### config.mk
export PLATFORM = asap7
export DESIGN_NAME = frame_reader
export DESIGN_NICKNAME = d
export VERILOG_FILES = /design/src/rtl/frame_reader_pkg.sv /design/src/rtl/frame_reader_fifo.sv /design/src/rtl/frame_reader.sv
export SDC_FILE = /design/constraint.sdc
export NUM_CORES = 1
export LEC_CHECK = 0
export ABC_AREA = 1
export BUFFER_PORTS_ARGS = -buffer_cell BUFx2_ASAP7_75t_R
export CAP_MARGIN = 10
export CORE_ASPECT_RATIO = 1.2
export CORE_MARGIN = 1
export CORE_UTILIZATION = 60
export CORNER = WC
export DETAILED_ROUTE_END_ITERATION = 16
export PLACE_DENSITY_LB_ADDON = 0.12
export RECOVER_POWER = 50
export SLEW_MARGIN = 25
export SYNTH_ARGS = -nofsm -noshare
export SYNTH_HDL_FRONTEND = slang
export SYNTH_SLANG_ARGS = --single-unit
### constraint.sdc
# times in ps, capacitances in fF
create_clock -name i_clk -period 660 [get_ports i_clk]
set_input_delay 132 -clock i_clk [delete_from_list [all_inputs] [get_ports i_clk]]
set_output_delay 132 -clock i_clk [all_outputs]
set_load 2 [all_outputs]
### src/rtl/frame_reader_pkg.sv
// frame_reader_pkg
// Shared definitions for the frame reader and its output FIFO:
//   - default output-buffer depth
//   - controller state encoding
//   - bit positions of the line/frame tags carried beside each pixel
package frame_reader_pkg;

  localparam int FIFO_DEPTH_DEFAULT = 4;

  // Tag field sits above the pixel data in each FIFO word.
  localparam int TAG_W   = 2;
  localparam int TAG_EOL = 0;
  localparam int TAG_EOF = 1;

  typedef enum logic [1:0] {
    ST_IDLE  = 2'd0,
    ST_FETCH = 2'd1,
    ST_DRAIN = 2'd2,
    ST_DONE  = 2'd3
  } state_t;

endpackage

### src/rtl/frame_reader_fifo.sv
// frame_reader_fifo
// Single-clock FIFO buffering store read data (plus tags) for the pixel port.
// Ports:
//   clk, rst        clock, synchronous active-high reset
//   push, wr_data   write strobe and word
//   pop, rd_data    read strobe and head word (rd_data valid while !empty)
//   full, empty     status flags
//   count           number of words held (0..DEPTH)
module frame_reader_fifo #(
  parameter int WIDTH = 10,
  parameter int DEPTH = 4
) (
  input  logic                     clk,
  input  logic                     rst,
  input  logic                     push,
  input  logic [WIDTH-1:0]         wr_data,
  input  logic                     pop,
  output logic [WIDTH-1:0]         rd_data,
  output logic                     full,
  output logic                     empty,
  output logic [$clog2(DEPTH):0]   count
);

  localparam int PW = (DEPTH > 1) ? $clog2(DEPTH) : 1;
  localparam int CW = $clog2(DEPTH) + 1;

  logic [WIDTH-1:0] mem [DEPTH];
  logic [PW-1:0]    wptr;
  logic [PW-1:0]    rptr;
  logic             do_push;
  logic             do_pop;

  assign empty   = (count == '0);
  assign full    = (count == CW'(DEPTH));
  assign do_pop  = pop && !empty;
  // A push into a full FIFO is only legal when the head leaves in the same cycle.
  assign do_push = push && (!full || do_pop);
  assign rd_data = mem[rptr];

  always_ff @(posedge clk) begin
    if (rst) begin
      wptr  <= '0;
      rptr  <= '0;
      count <= '0;
    end else begin
      if (do_push) wptr <= wptr + 1'b1;
      if (do_pop)  rptr <= rptr + 1'b1;
      case ({do_push, do_pop})
        2'b10:   count <= count + 1'b1;
        2'b01:   count <= count - 1'b1;
        default: count <= count;
      endcase
    end
  end

  always_ff @(posedge clk) begin
    if (do_push) mem[wptr] <= wr_data;
  end

  // The reader's credit accounting must never push into a full buffer.
  always_ff @(posedge clk) begin
    if (!rst && push) assert (!full);
  end

endmodule

### src/rtl/frame_reader.sv
// frame_reader
// Scans one image out of the image store in raster order and streams it
// to the pixel path with a valid/ready handshake.
// Ports:
//   i_clk, i_rst              clock, synchronous active-high reset
//   i_start, i_img_sel        start pulse (honoured only when idle), image index
//   o_busy, o_done            frame in progress, one-cycle completion pulse
//   o_mem_addr, o_mem_write   store address, write enable (always 0)
//   i_mem_data                store read data, one cycle after the address
//   o_pix_data/valid/ready    pixel stream handshake
//   o_pix_eol, o_pix_eof      last pixel of line / of frame, qualified by valid
module frame_reader
  import frame_reader_pkg::*;
#(
  parameter int ADDR_WIDTH = 8,
  parameter int DATA_WIDTH = 8,
  parameter int IMG_W      = 8,
  parameter int IMG_H      = 8,
  parameter int NUM_IMG    = 4,
  parameter int FIFO_DEPTH = FIFO_DEPTH_DEFAULT,
  localparam int SEL_W     = (NUM_IMG > 1) ? $clog2(NUM_IMG) : 1
) (
  input  logic                  i_clk,
  input  logic                  i_rst,
  input  logic                  i_start,
  input  logic [SEL_W-1:0]      i_img_sel,
  output logic                  o_busy,
  output logic                  o_done,
  output logic [ADDR_WIDTH-1:0] o_mem_addr,
  output logic                  o_mem_write,
  input  logic [DATA_WIDTH-1:0] i_mem_data,
  output logic [DATA_WIDTH-1:0] o_pix_data,
  output logic                  o_pix_valid,
  input  logic                  i_pix_ready,
  output logic                  o_pix_eol,
  output logic                  o_pix_eof
);

  localparam int XW = (IMG_W > 1) ? $clog2(IMG_W) : 1;
  localparam int YW = (IMG_H > 1) ? $clog2(IMG_H) : 1;
  localparam int CW = $clog2(FIFO_DEPTH) + 1;
  localparam int FW = DATA_WIDTH + TAG_W;

  state_t                state;
  state_t                next_state;
  logic [ADDR_WIDTH-1:0] addr;
  logic [ADDR_WIDTH-1:0] base;
  logic [SEL_W-1:0]      sel_c;
  logic [XW-1:0]         x;
  logic [YW-1:0]         y;
  logic                  inflight;
  logic [TAG_W-1:0]      tag_q;
  logic [TAG_W-1:0]      issue_tag;
  logic                  last_x;
  logic                  last_y;
  logic                  issue;
  logic                  pop;
  logic                  drain_ok;

  logic [FW-1:0]         fifo_rd;
  logic                  fifo_full;
  logic                  fifo_empty;
  logic [CW-1:0]         fifo_count;

  assign sel_c = (32'(i_img_sel) >= 32'(NUM_IMG)) ? SEL_W'(NUM_IMG - 1) : i_img_sel;
  assign base  = ADDR_WIDTH'(sel_c) * ADDR_WIDTH'(IMG_W * IMG_H);

  assign last_x = (x == XW'(IMG_W - 1));
  assign last_y = (y == YW'(IMG_H - 1));

  always_comb begin
    issue_tag          = '0;
    issue_tag[TAG_EOL] = last_x;
    issue_tag[TAG_EOF] = last_x && last_y;
  end

  // Credit: words buffered plus the read in flight must leave room for one more.
  assign issue = (state == ST_FETCH) && !fifo_full &&
                 ((32'(fifo_count) + 32'(inflight)) < 32'(FIFO_DEPTH));

  assign pop = o_pix_valid && i_pix_ready;

  // Leave DRAIN on the very edge that hands off the final pixel.
  assign drain_ok = !inflight &&
                    (fifo_empty || ((fifo_count == CW'(1)) && pop));

  always_ff @(posedge i_clk) begin
    if (i_rst) state <= ST_IDLE;
    else       state <= next_state;
  end

  always_comb begin
    next_state = state;
    case (state)
      ST_IDLE:  if (i_start) next_state = ST_FETCH;
      ST_FETCH: if (issue && last_x && last_y) next_state = ST_DRAIN;
      ST_DRAIN: if (drain_ok) next_state = ST_DONE;
      ST_DONE:  next_state = ST_IDLE;
      default:  next_state = ST_IDLE;
    endcase
  end

  always_comb begin
    o_busy = (state != ST_IDLE);
    o_done = (state == ST_DONE);
  end

  always_ff @(posedge i_clk) begin
    if (i_rst) begin
      addr     <= '0;
      x        <= '0;
      y        <= '0;
      inflight <= 1'b0;
      tag_q    <= '0;
    end else begin
      inflight <= issue;
      if (state == ST_IDLE && i_start) begin
        addr <= base;
        x    <= '0;
        y    <= '0;
      end else if (issue) begin
        addr  <= addr + 1'b1;
        tag_q <= issue_tag;
        if (last_x) begin
          x <= '0;
          y <= y + 1'b1;
        end else begin
          x <= x + 1'b1;
        end
      end
    end
  end

  assign o_mem_addr  = addr;
  assign o_mem_write = 1'b0;

  frame_reader_fifo #(
    .WIDTH (FW),
    .DEPTH (FIFO_DEPTH)
  ) u_fifo (
    .clk     (i_clk),
    .rst     (i_rst),
    .push    (inflight),
    .wr_data ({tag_q, i_mem_data}),
    .pop     (pop),
    .rd_data (fifo_rd),
    .full    (fifo_full),
    .empty   (fifo_empty),
    .count   (fifo_count)
  );

  assign o_pix_valid = !fifo_empty;
  assign o_pix_data  = fifo_rd[DATA_WIDTH-1:0];
  assign o_pix_eol   = fifo_rd[DATA_WIDTH + TAG_EOL];
  assign o_pix_eof   = fifo_rd[DATA_WIDTH + TAG_EOF];

endmodule

==> results.md, run 1 <==
- Gr ovfl total: 0
- Logic pwr share: 40.0%
- Worst reg-to-reg setup slack: 192 ps
- Leak: 643.0 nW
- Root buffer cell: BUFx2
- Pwr dens: 6467 nW/um2
- Post-route setup slack: 62.63 ps
- Mapped Area: 49.72 um2
- Wire length per cell: 1.504 um
- Clock Sinks: 68
- Mapped Cells: 400
- Internal power: 0.0002253 W
- Slew @ Worst Pin: 212.7 ps
- Syn avg cell area: 0.1243 um2
- Critical path fanouts, max: 11
- Worst r2r dst: u_fifo.mem[1][4]
- DRT iter0 DRCs: 49
- Port bufs: 34
- Vias in the first global route: 3,147
- Hold endpoint: u_fifo.mem[1][0]
- Worst Hold Class: in -> reg
- Sequential element share of the synthesized area: 39.88%
- Worst skew pair latency: 95 ps
- Die height: 11.97 um
- Worst setup EP type: output pin
- Period utilization: 90.51%
- Via count: 3,120
- Synth unique cells: 29
- Crit path top cell by count: AO21x1
- Yosys reg bits: 68
- RSZ-0062 raised after global routing: no
- Wl on M2: 287 um
- Area share of the largest cell type after synthesis: 39.88%
- Share of post-route cells with drive strength above 1: 19.86%
- Clock slew at reported path FFs: 51 ps
- RR Startpoint: u_fifo.count[2]
- Total Power: 0.0003521 W
- Site Rows: 36
- Net Sw Power: 0.0001261 W
- Die Span X: 10.31 um
- PostCTS Resize Cnt: 0
- HPWL after DPL: 572 um
- Max VDD drop: 1.710 mV
- Hold_sp: i_mem_data[0]
- Sw Ratio: 35.81%
- Setup TNS: 0 ps
- Initial core utilization: 61.91%
- Startpoint types: register
- Die ar.: 123.4 um2
- Ports: 36
- Detail Route M3 WL: 411 um
- Synth warn: 1
- Pre-CTS setup slack: 176.7 ps
- Clk_skew: 7.877 ps
- H-tree levels: 3
- Crit path arrival time: 465 ps
- Crit-path cells: INVx1, AO21x1, AO21x1, NAND2x1, BUFx2
- Pin count of the biggest net entering global routing: 21
- Global-route wire length before repair: 1.314 mm
- Setup violators final: 0
- Max Cap Viol: 0
- CTS Hold Bufs: 0
- Sequential power share: 43.3%
- Core ar.: 80.31 um2
- Via density: 6.118
- Clock Power Share: 16.8%
- Hold depth: 2
- Wire length on M4: 41 um
- Gpl congestion: 0.5308
- DRC violations left: 0
- CTS tree: done
- Diode count: 0
- Fin nets: 448
- Slowest stage cell, crit path: DFFHQNx1
- Max Root-Sink Buffers: 2
- Global-route usage over all layers: 8.015%
- Number of CTS-inserted buffers: 9
- Tmin final: 597.4 ps
- Area contributors post-synth: DFFHQNx1, NAND2x1, OAI21x1, AO21x1, INVx1
- P&R area growth vs syn: 9.501%
- Required arrival time at the worst endpoint: 528 ps
- Hold Fails Final Rpt: 0
- Max-slew headroom: 33.52%
- Pre-Repair DR Iteration Count: 2
- Final wirelength: 767 um
- Worst reg2reg path depth: 9
- Crit-path max cell delay: 142 ps
- Status: complete, no violations
- Fmax: 1674 MHz
- Max-slew violations: 0
- Post-CTS Repair Setup Buffers: 0
- Post-route ant nets: 0
- Syn_nets: 414
- CP top delay family: flip-flops
- WS Path Type: reg -> out
- Post-synth top area cell: DFFHQNx1
- Buf/Inv on CP: 2
cell type report:
cell class	instances	area (um2)
Timing Repair Buffer	41	3.076
Tie cell	1	0.04374
Fill cell	499	25.86
Clock buffer	15	1.443
Inverter	58	2.654
Multi-Input combinational cell	255	25.30
Sequential cell	68	19.83
Tap cell	72	2.100
layer usage:
| metal | global-route usage, % | up-vias | part of all wire [%] |
|---|---|---|---|
| M7 | 0 | - | 0 |
| M6 | 0 | 0 | 0 |
| M5 | 3.274 | 0 | 3.4 |
| M4 | 2.061 | 30 | 5.3 |
| M3 | 17.63 | 96 | 54 |
| M2 | 15.85 | 1660 | 37 |
| M1 | - | 1334 | - |
state kept, by name (all words and copies together), names as in the netlist, named ones only:
signal and cells:
u_fifo.wptr 2, u_fifo.rptr 2, inflight 1, tag_q 2, y 3, u_fifo.mem 40
o_mem_addr 8, x 3, u_fifo.count 3, state 2
power groups by stage:
stage | Combinational, W | Clock (W) | Sequential [W]
3_5_place_dp | 0.000142 | 0 | 0.000157
6_report | 0.000141 | 0.0000590 | 0.000152
3_3_place_gp | 0.000140 | 0 | 0.000157
5_1_grt | 0.000149 | 0.0000626 | 0.000154
4_1_cts | 0.000142 | 0.0000594 | 0.000153
2_1_floorplan | 0.000123 | 0 | 0.000153
synth_stat cells:
cell / instances
INVx2: 2
BUFx3: 3
INVx1: 52
AND4x1: 1
AND3x2: 1
OAI21x1: 42
OR2x2: 2
AND2x2: 8
NAND3x1: 2
INVx3: 3
XNOR2x2: 1
NOR3x1: 2
DFFHQNx1: 68
OR3x1: 7
OA21x2: 4
BUFx6f: 6
NAND2x2: 3
INVx4: 1
AO21x1: 55
NAND2x1: 66
NOR2x2: 4
XOR2x2: 2
NAND3x2: 1
AND3x1: 8
AOI21x1: 19
AND2x4: 1
TIELOx1: 1
NOR2x1: 26
BUFx2: 9
worst max path at each step:
stage | to | depth (start not counted)
3_5_place_dp | o_pix_eol | 5
6_report | o_pix_eof | 5
2_1_floorplan | o_pix_data[0] | 5
5_1_grt | o_pix_eof | 5
3_3_place_gp | u_fifo.mem[1][4] | 7
4_1_cts | o_pix_eol | 5
cells in the final DEF, fill, tap and decap left out, drive strengths merged:
cell type / n
AOI21: 19
AND4: 1
OR3: 7
AND3: 9
XOR2: 2
XNOR2: 1
DFFHQN: 68
OAI21: 42
OA21: 4
BUF: 56
INV: 58
NOR3: 2
AO21: 55
AND2: 9
TIELO: 1
NAND2: 69
NAND3: 3
NOR2: 30
OR2: 2
through the flow:
stage / cells / util [%] / instance area [um2] / hold slack [ps]
finish: 510 / 67.79 / 54.44 / 67.32
detailed placement: 495 / 66.21 / 53.17 / 76.39
global placement: 492 / 65.78 / 52.82 / 76.02
CTS: 510 / 68.01 / 54.62 / 67.39
global route: 510 / 67.79 / 54.44 / 63.08
floorplan: 400 / - / 49.72 / 74.09
kinds of logic (layout without fill, tap and decap cells):
group                  count (synthesis)  count (layout)  synth area share (%)
other                                  1               1               0.08798
flip-flops                            68              68                 39.88
buffers and inverters                 76             114                 9.032
XOR/XNOR                               3               3                0.9677
AO/OA/AOI/OAI                        120             120                 24.81
AND/OR/NAND/NOR                      132             132                 25.22
worst register-to-register path: cells and delay by family (launching register included):
family,cells,stage delay [ps]
buffers and inverters,3,139
AND/OR/NAND/NOR,4,132
flip-flops,1,127
AO/OA/AOI/OAI,2,71
Power figures use the tool's default switching activity.
==> run 2: changes to the inputs <==
CAP_MARGIN = 25   (was 10)
RECOVER_POWER = 25   (was 50)
==> run 2 against run 1 <==
Against the previous run:
- fmax fell by 0.23%
- core utilization rose by 0.091 points
- cell count did not move
- setup slack got worse by 1.4 ps
- count of clock-buffer cells in the layout did not move
- sequential share of layout area barely moved
- worst hold slack got worse by 0.23 ps
- wire length did not move
- clock power barely moved
- largest power group unchanged
==> results.md, run 2 (synthesized netlist as in run 1, its figures left out) <==
- Status: complete, no violations
- Fin cells: 510 (unchanged)
- Global-route wire length before repair: 1.314 mm (unchanged)
- Worst reg-to-reg setup slack: 194 ps (+2 ps)
- Slowest stage cell, crit path: DFFHQNx1
- Setup TNS: 0 ps (unchanged)
- Required arrival time at the worst endpoint: 528 ps (about the same)
- Site Rows: 36 (unchanged)
- Commonest non-fill, non-tap cell in the layout: DFFHQNx1
- Tmin final: 598.7 ps (+1.378 ps)
- Gpl congestion: 0.5308 (unchanged)
- Crit path arrival time: 467 ps (about the same)
- Root buffer cell: BUFx2
- P&R area growth vs syn: 9.648%
- Util after Layout: 67.88% (+0.091 points)
- Crit-path cells: INVx1, AO21x1, AO21x1, NAND2x1, BUFx2
- Die ar.: 123.4 um2 (unchanged)
- Post-CTS Repair Setup Buffers: 0 (unchanged)
- H-tree levels: 3 (unchanged)
- Crit path top cell by count: AO21x1
- Initial core utilization: 61.91% (unchanged)
- Pwr dens: 6461 nW/um2 (about the same)
- HPWL after DPL: 572 um (unchanged)
- WS Path Type: reg -> out
- Die height: 11.97 um (unchanged)
- Detail Route M3 WL: 410 um (-0.24%)
- Clk_skew: 8.458 ps (+0.5816 ps)
- Clock slew at reported path FFs: 52 ps (about the same)
- Worst setup EP type: output pin
- Worst skew pair latency: 95 ps (about the same)
- Number of CTS-inserted buffers: 9 (unchanged)
- Ports: 36 (unchanged)
- Setup violators final: 0 (unchanged)
- Fin nets: 448 (unchanged)
- Max Root-Sink Buffers: 2 (unchanged)
- Commonest cells after routing, fill and taps aside: DFFHQNx1, NAND2x1, AO21x1
- DRT iter0 DRCs: 49 (unchanged)
- Fillers: 499 (unchanged)
- Worst Hold Class: in -> reg
- Multi-input gate area: 25.30 um2 (unchanged)
- Crit-path max cell delay: 143 ps (about the same)
- Hold_sp: i_mem_data[0]
- Period utilization: 90.72% (+0.21 points)
- Post-route ant nets: 0 (unchanged)
- PostCTS Resize Cnt: 0 (unchanged)
- Port bufs: 34 (unchanged)
- CTS Hold Bufs: 0 (unchanged)
- DRC violations left: 0 (unchanged)
- Hold Fails Final Rpt: 0 (unchanged)
- Seq. cell area: 19.83 um2 (unchanged)
- Largest register FFs: 40 (unchanged)
- Max-slew violations: 0 (unchanged)
- Critical path fanouts, max: 11 (unchanged)
- Slew @ Worst Pin: 213.2 ps (+0.4934 ps)
- Gr ovfl total: 0 (unchanged)
- Vias in the first global route: 3,147 (unchanged)
- RSZ-0062 raised after global routing: no
- Clock Sinks: 68 (unchanged)
- Wire length per cell: 1.504 um (unchanged)
- Wl on M2: 289 um (+0.70%)
- Diode count: 0 (unchanged)
- Global-route usage over all layers: 8.015% (unchanged)
- Via count: 3,130 (+0.32%)
- Leak: 647.4 nW (+0.68%)
- Die Span X: 10.31 um (unchanged)
- Fmax: 1670 MHz (-0.23%)
- Final wirelength: 767 um (unchanged)
- Wire length on M4: 39 um (-4.9%)
- Pre-Repair DR Iteration Count: 2 (unchanged)
- Share of post-route cells with drive strength above 1: 19.86% (unchanged)
- Via density: 6.137 (+0.32%)
- CTS tree: done
- Max Cap Viol: 0 (unchanged)
- Startpoint types: register
- Placed cell count: 495 (unchanged)
- RR Startpoint: u_fifo.count[2]
- Max-slew headroom: 33.37% (-0.15 points)
- Pin count of the biggest net entering global routing: 21 (unchanged)
- Core ar.: 80.31 um2 (unchanged)
- Largest register by flop count: u_fifo.mem
- Max VDD drop: 1.714 mV (+0.21%)
-- run 2: cell type report --
type / count / area share, %
sequential: 68 / 36.37
tie: 1 / 0.08024
clock buffer: 15 / 2.648
inverter: 58 / 4.868
tap: 72 / 3.851
timing repair buffer: 41 / 5.777
multi-input combinational: 255 / 46.40
-- run 2: stage by stage --
step | setup WS, ps | cell area, um2 | total power (W) | hold slack, ps
floorplan | 291.3 | 49.72 | 0.0002758 | 74.09
global placement | 177.3 | 52.82 | 0.0002973 | 76.02
detailed placement | 176.7 | 53.17 | 0.0002995 | 76.39
CTS | 63.29 | 54.62 | 0.0003547 | 67.39
global route | 43.17 | 54.51 | 0.0003653 | 63.08
finish | 61.25 | 54.51 | 0.0003522 | 67.09
-- run 2: worst paths after layout --
check,endpoint,cells after the start
setup / recovery,o_pix_eof,5
hold / removal,u_fifo.mem[1][0],2
hold reg to reg,u_fifo.mem[0][4],1
setup reg to reg,u_fifo.mem[3][2],7
-- run 2: metal layers --
layer,vias to the layer above,track usage [%],part of all wire [%]
M1,1334,-,-
M2,1673,15.85,38
M3,91,17.63,53
M4,32,2.061,5.1
M5,0,3.274,3.5
M6,0,0,0
M7,-,0,0
-- run 2: worst max-delay path: cells and delay by family, from the launching register on --
| family | cells | cell delay [ps] |
|---|---|---|
| AOI/OAI and AO/OA | 2 | 85 |
| and+or+nand+nor | 1 | 20 |
| buffers and inverters | 2 | 120 |
| DFF | 1 | 143 |
-- run 2: power by group --
part	internal (W)	switching (W)	leakage [nW]
clock	0.0000271	0.0000319	22.6
sequential	0.000134	0.0000185	187
combinational	0.0000646	0.0000757	438
==> run 3: changes to the inputs <==
==> constraint.sdc (replaced) <==
# times in ps, capacitances in fF
create_clock -name i_clk -period 660 [get_ports i_clk]
set_input_delay 33 -clock i_clk [delete_from_list [all_inputs] [get_ports i_clk]]
set_output_delay 33 -clock i_clk [all_outputs]
set_load 2 [all_outputs]
==> run 3 against run 2 <==
Against the previous run:
- non-clock buffer count is 28 higher
- worst hold slack lost 56 ps
- setup slack gained 51 ps
- die area unchanged
- sequential power barely moved
- clock skew grew 0.40 ps
- count of clock-buffer cells in the layout is 1 higher
- wire length rose by 1.6%
- sequential share of layout area is 1.3 points lower
- largest cell class unchanged
==> results.md, run 3 (synthesized netlist as in run 1, its figures left out) <==
- Status: complete, no violations
- Pwr dens: 6311 nW/um2 (-2.3%)
- Net Sw Power: 0.0001269 W (+0.57%)
- Vias in the first global route: 3,301 (+4.9%)
- Worst setup EP type: output pin
- H-tree levels: 3 (unchanged)
- Die Span X: 10.31 um (unchanged)
- Worst Hold Class: in -> reg
- Crit-path cells: BUFx2, INVx1, BUFx6f, BUFx4f, AO21x1, AO21x1, NAND2x1, BUFx2
- Largest register FFs: 40 (unchanged)
- Worst reg-to-reg setup slack: 181 ps (-13 ps)
- Pre-CTS setup slack: 193.0 ps (+16.23 ps)
- Hold_sp: i_pix_ready
- Post-CTS Repair Setup Buffers: 0 (unchanged)
- Logic pwr share: 41.0% (+1.0 points)
- Root buffer cell: BUFx2
- Post-route setup slack: 112.2 ps (+50.93 ps)
- Diode count: 0 (unchanged)
- Pre-Repair DR Iteration Count: 2 (unchanged)
- RSZ-0062 raised after global routing: no
- Final wirelength: 779 um (+1.6%)
- Leak: 675.3 nW (+4.3%)
- Clock slew at reported path FFs: 45 ps (-7 ps)
- Via density: 6.082 (-0.91%)
- Setup violators final: 0 (unchanged)
- Startpoint types: register
- Max Root-Sink Buffers: 2 (unchanged)
- Fin nets: 476 (+6.3%)
- Port bufs: 34 (unchanged)
- Number of CTS-inserted buffers: 9 (unchanged)
- Setup TNS: 0 ps (unchanged)
- Clock Power Share: 16.5% (-0.3 points)
- CTS Hold Bufs: 26 (+26)
- Via count: 3,278 (+4.7%)
- DRC violations left: 0 (unchanged)
- Initial core utilization: 61.91% (unchanged)
- Die ar.: 123.4 um2 (unchanged)
- Period utilization: 83.00% (-7.7 points)
- DRT iter0 DRCs: 57 (+16%)
- WS Path Type: reg -> out
- Gr ovfl total: 0 (unchanged)
- Hold Fails Final Rpt: 0 (unchanged)
- Hold depth: 4 (+2)
- Tmin final: 547.8 ps (-50.93 ps)
- Clk_skew: 8.862 ps (+0.4034 ps)
- Max Cap Viol: 0 (unchanged)
- Global-route wire length before repair: 1.376 mm (+4.7%)
- Site Rows: 36 (unchanged)
- Largest register by flop count: u_fifo.mem
- P&R area growth vs syn: 13.81%
- Hold endpoint: u_fifo.rptr[1]
- Worst reg2reg path depth: 6 (-1)
- PostCTS Resize Cnt: 0 (unchanged)
- RR Startpoint: u_fifo.count[2]
- Slew @ Worst Pin: 170.5 ps (-42.76 ps)
- Fmax: 1825 MHz (+9.3%)
- Sequential power share: 42.5% (-0.8 points)
- Worst r2r dst: u_fifo.mem[0][4]
- Slowest stage cell, crit path: DFFHQNx1
- CTS tree: done
- Worst skew pair latency: 95 ps (about the same)
- Sw Ratio: 35.54% (-0.29 points)
- Max-slew headroom: 46.73% (+13 points)
- Post-route ant nets: 0 (unchanged)
- Die height: 11.97 um (unchanged)
- Pin count of the biggest net entering global routing: 22 (+4.8%)
- Core ar.: 80.31 um2 (unchanged)
- Internal power: 0.0002295 W (+1.8%)
- Gpl congestion: 0.5151 (-3.0%)
- Commonest cells after routing, fill and taps aside: BUFx2, DFFHQNx1, NAND2x1
- Wire length per cell: 1.445 um (-3.9%)
- HPWL after DPL: 551.4 um (-3.6%)
- Max-slew violations: 0 (unchanged)
- Crit path arrival time: 515 ps (+48 ps)
- Share of post-route cells with drive strength above 1: 24.63% (+4.8 points)
- Global-route usage over all layers: 8.341% (+0.33 points)
- Max VDD drop: 1.543 mV (-10%)
- Crit-path max cell delay: 82 ps (-61 ps)
- Ports: 36 (unchanged)
- Critical path fanouts, max: 21 (+10)
- Required arrival time at the worst endpoint: 627 ps (+99 ps)
- Commonest non-fill, non-tap cell in the layout: BUFx2
- Clock Sinks: 68 (unchanged)
-- run 3: cell count changes in the layout (fill, tap and decap cells not counted), sizes merged --
cell	before	now
BUF	56	85
-- run 3: worst max-delay path by stage --
stage | to | slack (ps) | depth (start not counted)
2_1_floorplan | state[1] | 300 | 7
3_3_place_gp | u_fifo.mem[1][3] | 196 | 6
3_5_place_dp | u_fifo.mem[0][4] | 193 | 6
4_1_cts | o_pix_eof | 99 | 6
5_1_grt | o_pix_data[5] | 86 | 8
6_report | o_pix_data[1] | 112 | 8
-- run 3: layout make-up --
| class | instances | area (um2) |
|---|---|---|
| clock buffer | 16 | 1.473 |
| multi-input combinational | 255 | 25.24 |
| sequential | 68 | 19.83 |
| tap | 72 | 2.100 |
| tie | 1 | 0.04374 |
| inverter | 58 | 2.668 |
| timing repair buffer | 69 | 5.234 |
| fill | 437 | 23.72 |
-- run 3: worst max-delay path: cells and delay by family (launching register included) --
kind | cells | cell delay (ps)
simple gates | 1 | 17
compound gates | 2 | 71
buf+inv | 5 | 245
flops | 1 | 82
-- run 3: power by group through the flow --
stage / Sequential [W] / Combinational [W] / Clock, W
after floorplan: 0.000153 / 0.000123 / 0
after global placement: 0.000156 / 0.000142 / 0
after detailed placement: 0.000157 / 0.000143 / 0
after CTS: 0.000152 / 0.000145 / 0.0000593
after global routing: 0.000154 / 0.000155 / 0.0000627
final: 0.000152 / 0.000146 / 0.0000589
-- run 3: routing by layer --
| layer | global-route usage, % | vias to the layer above | wire, um |
|---|---|---|---|
| M3 | 17.83 | 117 | 399 |
| M6 | 0 | 0 | 0 |
| M1 | - | 1391 | - |
| M4 | 1.965 | 32 | 43 |
| M5 | 3.737 | 0 | 29 |
| M7 | 0 | - | 0 |
| M2 | 16.96 | 1738 | 306 |
-- run 3: stage by stage --
| stage | std cells | hold WS [ps] | utilization (%) | power (W) | instance area [um2] |
|---|---|---|---|---|---|
| floorplan | 400 | 44.60 | - | 0.0002758 | 49.72 |
| finish | 539 | 11.29 | 70.46 | 0.0003571 | 56.59 |
| global route | 539 | 4.119 | 70.46 | 0.0003715 | 56.59 |
| global placement | 492 | 75.79 | 65.78 | 0.0002982 | 52.82 |
| detailed placement | 494 | 76.67 | 66.03 | 0.0002994 | 53.03 |
| CTS | 536 | 3.803 | 70.23 | 0.0003569 | 56.40 |
